## src/rtl/jk_mod_counter_pkg.sv

```systemverilog
// Shared defaults for the JK modulo counter and its next-state mode encoding.
// By convention the top derives MAXV = MODULUS-1 as a WIDTH-bit constant.
package jk_mod_counter_pkg;

    localparam int DEF_WIDTH   = 4;
    localparam int DEF_MODULUS = 10;

    typedef enum logic [1:0] {
        NS_HOLD = 2'd0,
        NS_LOAD = 2'd1,
        NS_UP   = 2'd2,
        NS_DOWN = 2'd3
    } ns_sel_t;

    function automatic ns_sel_t ns_select(input logic load, input logic en, input logic up);
        if (load)
            return NS_LOAD;
        else if (!en)
            return NS_HOLD;
        else if (up)
            return NS_UP;
        else
            return NS_DOWN;
    endfunction

endpackage

```

## src/rtl/jk_mod_counter_jk_cell.sv

```systemverilog
// Single JK flip-flop with asynchronous active-low reset to 0.
module jk_cell
    import jk_mod_counter_pkg::*;
(
    input  logic clk,
    input  logic reset,
    input  logic j,
    input  logic k,
    output logic q
);

    always_ff @(posedge clk or negedge reset) begin
        if (!reset)
            q <= 1'b0;
        else
            q <= (j & ~q) | (~k & q);
    end

endmodule

```

## src/rtl/jk_mod_counter.sv

```systemverilog
// Modulo-N up/down counter: toggle-form excitation feeding a bank of JK cells,
// plus combinational terminal count and a registered wrap pulse.
module jk_mod_counter
    import jk_mod_counter_pkg::*;
#(
    parameter int WIDTH   = DEF_WIDTH,
    parameter int MODULUS = DEF_MODULUS
) (
    input  logic             clk,
    input  logic             reset,
    input  logic             en,
    input  logic             up,
    input  logic             load,
    input  logic [WIDTH-1:0] din,
    output logic [WIDTH-1:0] q,
    output logic             tc,
    output logic             wrap,
    output logic [WIDTH-1:0] j_dbg,
    output logic [WIDTH-1:0] k_dbg
);

    localparam logic [WIDTH-1:0] MAXV    = WIDTH'(MODULUS - 1);
    // One extra bit so MODULUS = 2^WIDTH still compares correctly.
    localparam logic [WIDTH:0]   MOD_EXT = (WIDTH + 1)'(MODULUS);

    ns_sel_t          sel;
    logic [WIDTH-1:0] nxt;
    logic             illegal;
    logic             din_ok;
    logic             wrap_d;

    assign illegal = ({1'b0, q} >= MOD_EXT);
    assign din_ok  = ({1'b0, din} < MOD_EXT);
    assign sel     = ns_select(load, en, up);

    always_comb begin
        nxt = q;
        case (sel)
            NS_LOAD: nxt = din_ok ? din : '0;
            NS_UP: begin
                if (illegal || q == MAXV)
                    nxt = '0;
                else
                    nxt = q + WIDTH'(1);
            end
            NS_DOWN: begin
                if (illegal)
                    nxt = '0;
                else if (q == '0)
                    nxt = MAXV;
                else
                    nxt = q - WIDTH'(1);
            end
            default: nxt = q;
        endcase
    end

    // Toggle form: any bit that must change gets J=K=1.
    assign j_dbg = q ^ nxt;
    assign k_dbg = q ^ nxt;

    assign tc     = en & (up ? (q == MAXV) : (q == '0));
    assign wrap_d = ~load & en & tc;

    for (genvar i = 0; i < WIDTH; i++) begin : g_cell
        jk_cell u_cell (
            .clk   (clk),
            .reset (reset),
            .j     (j_dbg[i]),
            .k     (k_dbg[i]),
            .q     (q[i])
        );
    end

    always_ff @(posedge clk or negedge reset) begin
        if (!reset)
            wrap <= 1'b0;
        else
            wrap <= wrap_d;
    end

endmodule

```

## config.mk

```make
export PLATFORM = asap7
export DESIGN_NAME = jk_mod_counter
export DESIGN_NICKNAME = d
export VERILOG_FILES = /design/src/rtl/jk_mod_counter_pkg.sv /design/src/rtl/jk_mod_counter_jk_cell.sv /design/src/rtl/jk_mod_counter.sv
export SDC_FILE = /design/constraint.sdc
export NUM_CORES = 1
export LEC_CHECK = 0
export BUFFER_PORTS_ARGS = -buffer_cell BUFx3_ASAP7_75t_R
export CORE_MARGIN = 1.2
export CORE_UTILIZATION = 39
export CORNER = BC
export CTS_BUF_LIST = BUFx8_ASAP7_75t_R
export CTS_CLUSTER_SIZE = 16
export DETAILED_ROUTE_END_ITERATION = 16
export GPL_TIMING_DRIVEN = 0
export SKIP_LAST_GASP = 1
export SLEW_MARGIN = 25
export SYNTH_ARGS = -nofsm -noshare
export SYNTH_HDL_FRONTEND = slang
export SYNTH_SLANG_ARGS = --single-unit
export TNS_END_PERCENT = 50
```

## constraint.sdc

```tcl
# times in ps, capacitances in fF
create_clock -name clk -period 320 [get_ports clk]
set_input_delay 80 -clock clk [delete_from_list [all_inputs] [get_ports clk]]
set_output_delay 80 -clock clk [all_outputs]
set_load 0.5 [all_outputs]
```

==> results of run 1 <==
==> cells by family after synthesis <==
| logic type | after synthesis | share of synthesized area [%] |
|---|---|---|
| AOI/OAI and AO/OA | 21 | 26.1 |
| xor gates and xnor gates | 5 | 9.46 |
| buffers and inverters | 29 | 21.7 |
| DFF | 5 | 21.2 |
| other | 1 | 0.489 |
| and+or+nand+nor | 20 | 21.0 |
==> path summary, 6_finish.rpt <==
| check | from | to |
|---|---|---|
| max | g_cell[0].u_cell.q$_DFF_PN0_ | k_dbg[3] |
| min | reset | g_cell[1].u_cell.q$_DFF_PN0_ |
| max reg2reg | g_cell[0].u_cell.q$_DFF_PN0_ | g_cell[3].u_cell.q$_DFF_PN0_ |
| min reg2reg | g_cell[3].u_cell.q$_DFF_PN0_ | g_cell[3].u_cell.q$_DFF_PN0_ |
| max in group asynchronous | reset | g_cell[3].u_cell.q$_DFF_PN0_ |
| min in group clk | g_cell[3].u_cell.q$_DFF_PN0_ | g_cell[3].u_cell.q$_DFF_PN0_ |
==> registers in the layout, summed over array words and instances, names as in the netlist <==
signal / count
g_cell.u_cell.q: 4
wrap: 1
==> metal layers <==
metal,track usage [%],wire [um],up-vias
M5,2.27,10,0
M1,-,-,306
M2,9.28,64,399
M3,9.52,92,30
M6,0,0,0
M7,0,0,-
M4,2.21,17,16
==> report_power, final <==
| group | internal, W | total [W] | switching [W] |
|---|---|---|---|
| registers | 0.0000200 | 0.0000215 | 0.00000145 |
| logic | 0.0000473 | 0.0000797 | 0.0000324 |
| clock network | 0.0000428 | 0.0000553 | 0.0000124 |
| total | 0.000110 | 0.000156 | 0.0000463 |
==> cell usage in the layout (no fill, tap or decap) <==
master and count:
BUFx3_ASAP7_75t_R 24, NOR2x1_ASAP7_75t_R 1, AO32x1_ASAP7_75t_R 2, OR5x1_ASAP7_75t_R 1, NAND2x1_ASAP7_75t_R 2, OA22x2_ASAP7_75t_R 1
INVx2_ASAP7_75t_R 2, AO21x2_ASAP7_75t_R 1, OA21x2_ASAP7_75t_R 1, AOI22x1_ASAP7_75t_R 1, BUFx2_ASAP7_75t_R 14, XNOR2x2_ASAP7_75t_R 2
AO21x1_ASAP7_75t_R 6, BUFx8_ASAP7_75t_R 3, XNOR2x1_ASAP7_75t_R 2, OR4x1_ASAP7_75t_R 2, AND2x2_ASAP7_75t_R 5, AOI21x1_ASAP7_75t_R 1
XOR2x1_ASAP7_75t_R 1, OAI22x1_ASAP7_75t_R 1, INVx1_ASAP7_75t_R 10, OAI21x1_ASAP7_75t_R 3, OA211x2_ASAP7_75t_R 4, OR3x1_ASAP7_75t_R 3
BUFx6f_ASAP7_75t_R 1, AND3x1_ASAP7_75t_R 3, NOR3x1_ASAP7_75t_R 1, TIEHIx1_ASAP7_75t_R 5, OR2x2_ASAP7_75t_R 2, DFFASRHQNx1_ASAP7_75t_R 5
==> area by class of cell <==
cell class	count	area, um^2	share of cell area [%]
sequential	5	1.90	15.2
buffer	18	1.43	11.4
tap	34	0.991	7.93
tie	5	0.219	1.75
timing repair buffer	21	1.84	14.7
clock buffer	3	0.525	4.20
clock inverter	1	0.0437	0.350
multi-input combinational	46	5.06	40.4
inverter	11	0.510	4.08
==> worst max-delay path, delay by kind of cell, from the launching register on <==
kind            cells  cell delay [ps]
buf+inv             3               51
flops               1               48
compound gates      2               41
simple gates        2               40
xor+xnor            1               15
==> metrics by stage <==
| step | total power (W) | worst slack (ps) | hold WS, ps | instance area [um^2] |
|---|---|---|---|---|
| 3_5_place_dp | 0.000102 | 12.2 | 70.7 | 11.9 |
| 5_1_grt | 0.000163 | 4.08 | 41.6 | 12.5 |
| 3_3_place_gp | 0.000102 | 12.8 | 72.1 | 11.9 |
| 2_1_floorplan | 0.0000780 | 33.7 | 63.1 | 9.11 |
| 6_report | 0.000156 | 10.9 | 41.7 | 12.5 |
| 4_1_cts | 0.000157 | 11.4 | 42.2 | 12.5 |
==> cells in the mapped netlist, drive strengths merged (2+ instances only) <==
cell / count / area, um^2
BUF: 18 / 1.43
OR2: 2 / 0.175
OA211: 4 / 0.467
XNOR2: 4 / 0.671
OR3: 3 / 0.262
OAI21: 3 / 0.350
AND2: 5 / 0.437
AO32: 2 / 0.233
AND3: 3 / 0.262
OR4: 2 / 0.204
DFFASRHQN: 5 / 1.90
AO21: 7 / 0.627
INV: 11 / 0.510
NAND2: 2 / 0.175
==> results list, run 1 <==
* Outcome: finished, final reports clean
- Max Root-Sink Buffers: 2
- Crit path max-delay cell type: DFFASRHQNx1_ASAP7_75t_R
- After clock tree synthesis, the clock-pin slew on the worst setup and hold paths is 7 ps.
- Leakage power: 7.48 nW
* Syn_area_per_cell: 0.110 um^2
- By startpoint and endpoint, the worst setup path is classified as reg2out.
* Number of H-tree branching levels: 1
- Max-cap violations in this run came to 0.
- In this run the worst path has a maximum fanout of 10.
* Main synth FF type: DFFASRHQNx1_ASAP7_75t_R
- Counting stages on the worst path, the most repeated cell is BUFx3_ASAP7_75t_R.
- Entering global routing, the biggest net connects 11 pins.
- Filler cell count: 134
* Post-synthesis instance area: 8.94 um^2
- Cells fill 58.0% of the core in the end.
* Worst EP required: 240 ps
* Total power per unit cell area: 12500 nW/um^2
- Antenna diode count: 0
* Area added between synthesis and finish: 40.0%
* Max-slew violation count: 0
- Class of the tightest hold or removal check: in2async
- Max-slew headroom at the worst pin: 91.0%
* Weighted congestion at the end of routability-driven global placement: 0.452
- The final layout contains 120 nets.
* Period utilization: 96.6%
- TritonCTS buffer count: 3
- For the worst-skew pair, the clock arrives at the later sink with an insertion delay of 31 ps.
- The tree built by TritonCTS fans out to 5 sinks.
- Proportion of synthesized flip-flops having asynchronous set or reset: 100%
- Remaining antenna violation count after routing: 0
- The count of cells in the finished layout, fillers not included, comes to 144.
- The worst path in the final design needs a cycle of 309 ps, including I/O delays and setup.
- The worst setup path is captured at an output pin.
* Total half-perimeter wirelength after legalization and detailed placement: 158 um
- Number of gates resized after CTS: 0
- List of cells traversed by the critical path: BUFx3 > OR3x1 > XNOR2x1 > OA211x2 > AND3x1 > AO21x2 > BUFx2 > BUFx3
* Count of port buffers added during placement: 21
- The final hold violation count is 0.
- Based on the critical path, the design can be clocked at up to 3230 MHz.
- Actual slew at the worst max-slew pin: 29.0 ps
* Number of vias after detailed routing: 751
* FP Rows: 17
- Peak per-stage delay on the critical path: 48 ps
- Worst Reg2Reg Path Length in Cells: 6
- In the routed layout, each cell is associated on average with a via count of 5.22.
- The number of different library cells used by synthesis comes to 29.
* Final-report setup violation count: 0
- For this run the aggregate overflow at the end of global routing stands at 0.
- Buffers added to address setup during post-CTS repair amount to 0.
- Setup slack on the worst reg-to-reg path comes out at 144 ps.
- Warnings from Yosys: 1
* Total length of routed wires: 185 um
* Maximum vdd ir drop: 3500 uV
- Across every metal layer, demand over resource in global routing totals 4.77%.
* Area enclosed by the die boundary: 51.7 um^2
- TritonCTS built the clock tree.
- Clock tree root buffer cell: BUFx8_ASAP7_75t_R
* Placed cells: 140
* Die Y: 7.19 um
- CP startpoint kind: register
- For the worst setup path, the data arrival time is 229 ps.
- Global-route wire length before repair: 317 um
* Cell count after synthesis: 81
- For this run, the detailed router's first-pass iteration total came to 2.
- Setup total negative slack: 0 ps
* Share of final-layout standard cells stronger than drive strength 1: 54.5%
- Vias in the first global route: 742
- During I/O placement, the number of pins put on the boundary was 23.
- The clock arrives with 0.839 ps of skew.
* RSZ-0062 raised after global routing: no
- Flop and latch count out of synthesis: 5
* DR iter-0 viols: 15
* Placeable core region: 21.6 um^2
- Dividing the detail-routed wire length by the instance count gives 1.28 um.
* Count of unresolved DRC violations after routing: 0
* Hold buffer count at CTS: 0
- The die is 7.19 um wide.
- For this configuration, the core starts out at a cell density of 41.4%.
- The share of the Yosys chip area taken by registers is 21.2%.
Power figures use the tool's default switching activity.
==> inputs of run 2 (changes only) <==
Settings changed: ABC_AREA set to 1.
==> run 2 against run 1 <==
  * Design area grew 19%
  * Sequential cell count is the same
  * Critical path type is now in2out
  * Synthesized area grew 25%
  * Highest routed layer unchanged
  * Core utilization shrank 3.4 points
  * Combinational power grew 30%
  * Critical endpoint is now k_dbg[2]
  * Maximum frequency grew 5.2%
  * Critical path depth grew 3
  * Worst hold slack gained 0.13 ps
==> results list, run 2 <==
* Outcome: finished, final reports clean
- The cell area that synthesis handed to floorplanning was 11.1 um^2.
- Total length of routed wires: 185 um
- Hold buffer count at CTS: 0
* Max-slew headroom at the worst pin: 90.4%
* Post-Route Utilization: 54.6%
* Total power per unit cell area: 12200 nW/um^2
* Syn_area_per_cell: 0.119 um^2
- Filler cell count: 168
- Maximum Capacitance Violations: 0
- Global-route wire length before repair: 336 um
- Cell with the most instances after synthesis: BUFx2_ASAP7_75t_R
- Power share of the sequential group: 12.5%
* Setup total negative slack: 0 ps
- Clock Skew: 0.396 ps
- In this run, CTS created clock tree buffers numbering 3.
- Worst Setup End Kind: output pin
- The floorplan step defined a die boundary enclosing 60.0 um^2.
- Number of different library cells in the post-synthesis netlist: 25
- The number of antenna diodes in the final layout is 0.
- Cell internal power dissipation: 0.000119 W
- In the post-route analysis, the smallest setup slack over all paths is 26.1 ps.
- Maximum vdd ir drop: 4710 uV
* Flip-flop count of the largest register after layout: 4
* Count of unresolved DRC violations after routing: 0
- Worst EP required: 240 ps
- FP Rows: 19
* Cell type contributing the most total cell area after synthesis: DFFASRHQNx1_ASAP7_75t_R
* Overflow after GRT: 0
- The library cells used most frequently in the layout, excluding fill and tap cells, are BUFx3_ASAP7_75t_R, BUFx2_ASAP7_75t_R, OAI21x1_ASAP7_75t_R.
* Overall Global Routing Usage: 4.39%
- Average wire per cell in the routed design: 1.15 um
* NumNets Final: 133
- Synthesis produced 94 cells.
- Registers with the most flip-flops: g_cell.u_cell.q x4, wrap x1
* Most common cell after layout, fill and taps aside: BUFx3_ASAP7_75t_R
- The number of global-route vias before repair is 814.
- Biggest area contributors in the synthesized netlist: DFFASRHQNx1_ASAP7_75t_R, OAI21x1_ASAP7_75t_R, NOR2x2_ASAP7_75t_R
- Max Root-Sink Buffers: 2
* Register-to-register setup slack: 171 ps
- Clock tree synthesis selected as its root buffer the cell BUFx8_ASAP7_75t_R.
- Entering global routing, the biggest net connects 11 pins.
- CTS Sinks: 5
- DR iter-0 viols: 9
- In this run the horizontal extent of the chip is 7.74 um.
* Die Y: 7.74 um
* Critical path class: in2out
- Once the clock tree was built, the resizer swapped 0 gates to a different size.
- During placement, the flow inserted port buffers numbering 21.
* Remaining antenna violation count after routing: 0
* Comb power frac: 57.7%
- RSZ-0062 raised after global routing: no
- Maximum fanout encountered on the critical timing path: 5
- Synthesis inferred 5 register bits.
- For this design the top-level I/O count stands at 23.
- Sequential cells were found to cover 17.0% of the synthesized design area.
* Main synth FF type: DFFASRHQNx1_ASAP7_75t_R
- Max-slew violation count: 0
- Number of H-tree branching levels: 1
* Final-report setup violation count: 0
* Class of the tightest hold or removal check: in2async
- The smallest clock period supported by the final layout is computed as 294 ps.
- Warnings from Yosys: 1
- Once the floorplan was initialized, standard cells occupied 41.0% of the core.
- Placeable core region: 27.1 um^2
* Worst-case setup slack after placement: 25.9 ps
- Routed via count divided by cell count: 4.58
* Weighted congestion at the end of routability-driven global placement: 0.454
* Proportion of synthesized flip-flops having asynchronous set or reset: 100%
- Once the clock tree was built, the setup fixing pass inserted 0 buffers.
- TritonCTS built the clock tree.
* CP startpoint kind: input port
* Share of final-layout standard cells stronger than drive strength 1: 53.7%
- Fin. Hold Viols: 0
- Of the total power, the share spent switching nets is 34.2%.
- Crit path arrival time: 214 ps
* Later-pin clock latency in the skew report: 31 ps
- Power comes to 0.000181 W.
- Clock network power share: 29.8%
- Period utilization: 91.8%
- Relative to the synthesized area, the layout overhead comes to 33.1%.
* Clock transition at the registers of the reported paths: 7 ps
- Pre-Repair DR Iteration Count: 2
- g_cell.u_cell.q holds more flip-flops than any other register.
* Leakage power: 9.21 nW
* List of most frequent post-synthesis cells: BUFx2_ASAP7_75t_R, OAI21x1_ASAP7_75t_R, NAND2x1_ASAP7_75t_R
- Switching power total: 0.0000618 W
- Total half-perimeter wirelength after legalization and detailed placement: 170 um
* Actual slew at the worst max-slew pin: 30.9 ps
- Across all layers, the routed design uses 737 vias.
- FMAX: 3400 MHz
- The top cell type by area accounts for 17.0% of the synthesized area.
## run 2: final timing paths
path	from	cells past startpoint	to
worst min register to register	g_cell[2].u_cell.q$_DFF_PN0_	2	g_cell[2].u_cell.q$_DFF_PN0_
max in group asynchronous	reset	1	g_cell[2].u_cell.q$_DFF_PN0_
worst max register to register	g_cell[3].u_cell.q$_DFF_PN0_	7	g_cell[2].u_cell.q$_DFF_PN0_
worst max-delay path	load	11	k_dbg[2]
worst min-delay path	reset	1	g_cell[1].u_cell.q$_DFF_PN0_
min in group clk	g_cell[2].u_cell.q$_DFF_PN0_	2	g_cell[2].u_cell.q$_DFF_PN0_
## run 2: critical path, cell delays in order
cell                 delay [ps]
BUFx6f_ASAP7_75t_R           12
INVx4_ASAP7_75t_R             7
NAND2x2_ASAP7_75t_R          13
NOR2x2_ASAP7_75t_R           11
NAND2x1_ASAP7_75t_R          16
OAI21x1_ASAP7_75t_R          13
NOR2x2_ASAP7_75t_R           13
AND2x4_ASAP7_75t_R           16
NOR2x2_ASAP7_75t_R            7
BUFx2_ASAP7_75t_R            13
BUFx3_ASAP7_75t_R            11
## run 2: layout make-up
class	instances	area (um^2)	share of cell area, %
repair buffers	21	1.84	12.4
flip-flops and latches	5	1.90	12.8
tie cells	5	0.219	1.47
clock inverters	1	0.0437	0.295
clock buffers	3	0.525	3.54
plain buffers	17	1.60	10.8
multi-input cells	58	6.82	46.0
well taps	38	1.11	7.47
inverters	13	0.773	5.21
## run 2: power groups by stage
| stage | clock, W | sequential (W) | combinational, W |
|---|---|---|---|
| 6_report | 0.0000539 | 0.0000225 | 0.000104 |
| 5_1_grt | 0.0000551 | 0.0000227 | 0.000110 |
| 4_1_cts | 0.0000542 | 0.0000226 | 0.000106 |
| 3_5_place_dp | 0 | 0.0000228 | 0.000105 |
| 3_3_place_gp | 0 | 0.0000227 | 0.000105 |
| 2_1_floorplan | 0 | 0.0000226 | 0.0000789 |
## run 2: per-stage QoR
stage / instance area, um^2 / hold WS, ps / instances
floorplan: 11.3 / 50.3 / 98
global placement: 14.3 / 52.7 / 157
detailed placement: 14.3 / 53.3 / 157
CTS: 14.8 / 42.0 / 161
global route: 14.8 / 42.6 / 161
finish: 14.8 / 41.9 / 161
## run 2: kinds of logic (layout without fill, tap and decap cells)
family	after synthesis	in the layout	synth area share, %
compound gates	19	19	19.6
other cells	1	5	0.393
flops	5	5	17.0
buf+inv	30	55	21.3
xor+xnor	3	3	4.32
simple gates	36	36	37.3
## run 2: routing by layer
metal	GRT usage [%]	wire length [um]
M2	9.04	71
M3	8.60	88
M4	1.89	14
M5	1.94	11
M6	0	0
M7	0	0
==> inputs of run 3 (changes only) <==
Settings changed: RECOVER_POWER set to 50.
==> run 3 against run 2 <==
  * Core utilization shrank 0.59 points
  * Sequential cell count is the same
  * First-iteration DRC count is the same
  * Setup slack lost 8.7 ps
  * Via count grew 0.27%
==> results list, run 3 (synthesis results as in run 2) <==
* Comb power frac: 57.4%
* Post-Route Utilization: 54.0%
- The endpoint identified for the worst register-to-register timing path is g_cell[2].u_cell.q$_DFF_PN0_.
* Area enclosed by the die boundary: 60.0 um^2
- Vias in the first global route: 814
- Clock network power share: 30.1%
* Worst Setup End Kind: output pin
- Switching power total: 0.0000614 W
* Cell internal power dissipation: 0.000117 W
- After legalization and detailed placement, the total HPWL measured 170 um.
- GR M3 Demand/Resource: 8.60%
- The later pin in the worst-skew pair is clocked with a latency of 31 ps.
- Flip-flop count of the largest register after layout: 4
- Global routing used 1.89% of the available M4 tracks.
- Registers are responsible for 12.5% of the overall power.
* Remaining antenna violation count after routing: 0
* Registers with the most flip-flops: g_cell.u_cell.q x4, wrap x1
* Final standard cell count with taps included and fillers excluded: 161
- Antenna diode count: 0
- Setup fix buffers added after clock tree synthesis: 0
- Max-slew headroom at the worst pin: 88.5%
- Initial Utilization: 41.0%
- Maximum Capacitance Violations: 0
- Global routing used 4.39% of the available tracks.
- Count of unresolved DRC violations after routing: 0
- The worst register-to-register path has a depth of 7.
- Number of vias after detailed routing: 739
- Counting tap cells, the placed design contains a total of 157 instances.
* Critical path class: in2out
- The run finished with clean final reports.
- Summed over all layers, the routed wires come to 185 um.
- Crit path arrival time: 223 ps
* Setup total negative slack: 0 ps
- Top library cells by usage in the layout, fill and taps aside: BUFx3_ASAP7_75t_R, BUFx2_ASAP7_75t_R, NAND2x1_ASAP7_75t_R, OAI21x1_ASAP7_75t_R
- Weighted congestion at the end of routability-driven global placement: 0.454
* Routed via count divided by cell count: 4.59
- Setup violations remaining at the end of the flow were counted as 0.
- The floorplan step set the die width to 7.74 um.
- Pre-Repair DR Iteration Count: 2
* Class of the tightest hold or removal check: in2async
* Register containing the most flip-flops in the final layout: g_cell.u_cell.q
- Worst EP required: 240 ps
- Area added between synthesis and finish: 31.7%
- Leaving out fill and tap cells, the most frequent cell in the layout is BUFx3_ASAP7_75t_R.
* Filler cell count: 171
- After detailed placement, the total cell area comes to 14.3 um^2.
* Cell area after layout: 14.7 um^2
- CP startpoint kind: input port
- M2 is the most crowded layer.
- Following the worst setup path forward leads to its endpoint at j_dbg[3].
* NumNets Final: 133
- Number of H-tree branching levels: 1
- In the final layout, the share of cells above drive strength 1 is 52.8%.
- Summing all flip-flop and latch instances after layout gives 1.90 um^2.
- The final hold violation count is 0.
* Global-route wire length before repair: 336 um
- For this design, the sink count on the clock tree is 5.
- Count of port buffers added during placement: 21
- CP startpoint: load
- For this design the top-level I/O count stands at 23.
- Placeable core region: 27.1 um^2
* Area of the multi-input gates: 6.77 um^2
- The worst register-to-register path begins at g_cell[1].u_cell.q$_DFF_PN0_.
- Maximum fanout encountered on the critical timing path: 5
* TritonCTS clock tree: done
- M2 layer usage reported by global route: 9.04%
- Register-to-register setup slack: 160 ps
* TritonCTS buffer count: 3
- Maximum vdd ir drop: 4700 uV
- The number of gates resized after CTS was 0.
- At the pin with the least slew margin, the transition time is 36.9 ps.
- Max Root-Sink Buffers: 2
* Leakage power: 8.95 nW
* DR iter-0 viols: 9
- Entering global routing, the biggest net connects 11 pins.
- FP Rows: 19
- The clock arrives with 0.396 ps of skew.
* Overflow after GRT: 0
- Of the total power, the share spent switching nets is 34.3%.
- The floorplan step set the die height to 7.74 um.
- Clock transition at the registers of the reported paths: 7 ps
- Clock tree root buffer cell: BUFx8_ASAP7_75t_R
* Period utilization: 94.6%
- FMAX: 3300 MHz
- The total count of max-transition violations in the final report is 0.
- RSZ-0062 raised after global routing: no
- For this design the ratio of total power to cell area is 12200 nW/um^2.
- Final min period: 303 ps
- After detailed routing, the average wire length per cell comes to 1.15 um.
- Hold buffer count at CTS: 0
==> run 3: changes by cell type in the layout (fill, tap and decap cells not counted) <==
cell                 before  now
NAND2x2_ASAP7_75t_R       3    2
NAND2x1_ASAP7_75t_R       8    9
BUFx6f_ASAP7_75t_R        5    4
BUFx2_ASAP7_75t_R        12   15
BUFx3_ASAP7_75t_R        21   19
==> run 3: power groups by stage <==
stage / clock network (W) / logic [W] / registers [W]
detailed placement: 0 / 0.000105 / 0.0000228
finish: 0.0000539 / 0.000103 / 0.0000223
floorplan: 0 / 0.0000789 / 0.0000226
global route: 0.0000551 / 0.000109 / 0.0000225
global placement: 0 / 0.000105 / 0.0000227
CTS: 0.0000542 / 0.000106 / 0.0000226
==> run 3: worst max-delay path, cell delays in order <==
cell	delay, ps
BUFx6f_ASAP7_75t_R	12
INVx4_ASAP7_75t_R	6
NAND2x1_ASAP7_75t_R	19
NOR2x2_ASAP7_75t_R	15
NAND2x2_ASAP7_75t_R	13
NOR2x1_ASAP7_75t_R	14
NOR2x2_ASAP7_75t_R	13
AND2x4_ASAP7_75t_R	16
NOR2x2_ASAP7_75t_R	7
BUFx2_ASAP7_75t_R	13
BUFx3_ASAP7_75t_R	11
==> run 3: per-stage QoR <==
step           worst slack (ps)  hold slack (ps)  power [W]
2_1_floorplan              43.8             50.3   0.000102
3_3_place_gp               26.1             52.7   0.000127
3_5_place_dp               25.9             53.3   0.000128
4_1_cts                    25.8             42.0   0.000182
5_1_grt                    9.12             45.4   0.000186
6_report                   17.4             44.3   0.000179
==> run 3: per-layer routing <==
metal  wire [um]  vias to the layer above
M1             -                      332
M2            70                      368
M3            88                       26
M4            14                       13
M5            11                        0
M6             0                        0
M7             0                        -
==> run 3: how the worst min path moves through the flow <==
stage | start | end | slack [ps] | cells after the start
after CTS | reset | g_cell[0].u_cell.q$_DFF_PN0_ | 42 | 1
after global placement | g_cell[2].u_cell.q$_DFF_PN0_ | g_cell[2].u_cell.q$_DFF_PN0_ | 53 | 2
final | reset | g_cell[1].u_cell.q$_DFF_PN0_ | 44 | 1
after global routing | reset | g_cell[1].u_cell.q$_DFF_PN0_ | 45 | 1
after floorplan | g_cell[2].u_cell.q$_DFF_PN0_ | g_cell[2].u_cell.q$_DFF_PN0_ | 50 | 2
after detailed placement | g_cell[2].u_cell.q$_DFF_PN0_ | g_cell[2].u_cell.q$_DFF_PN0_ | 53 | 2
==> run 3: area by class of cell <==
class                           instances  area share [%]
Buffer                                 17            10.4
Clock buffer                            3            3.58
Clock inverter                          1           0.298
Inverter                               13            5.27
Multi-Input combinational cell         58            46.1
Sequential cell                         5            12.9
Tap cell                               38            7.55
Tie cell                                5            1.49
Timing Repair Buffer                   21            12.3
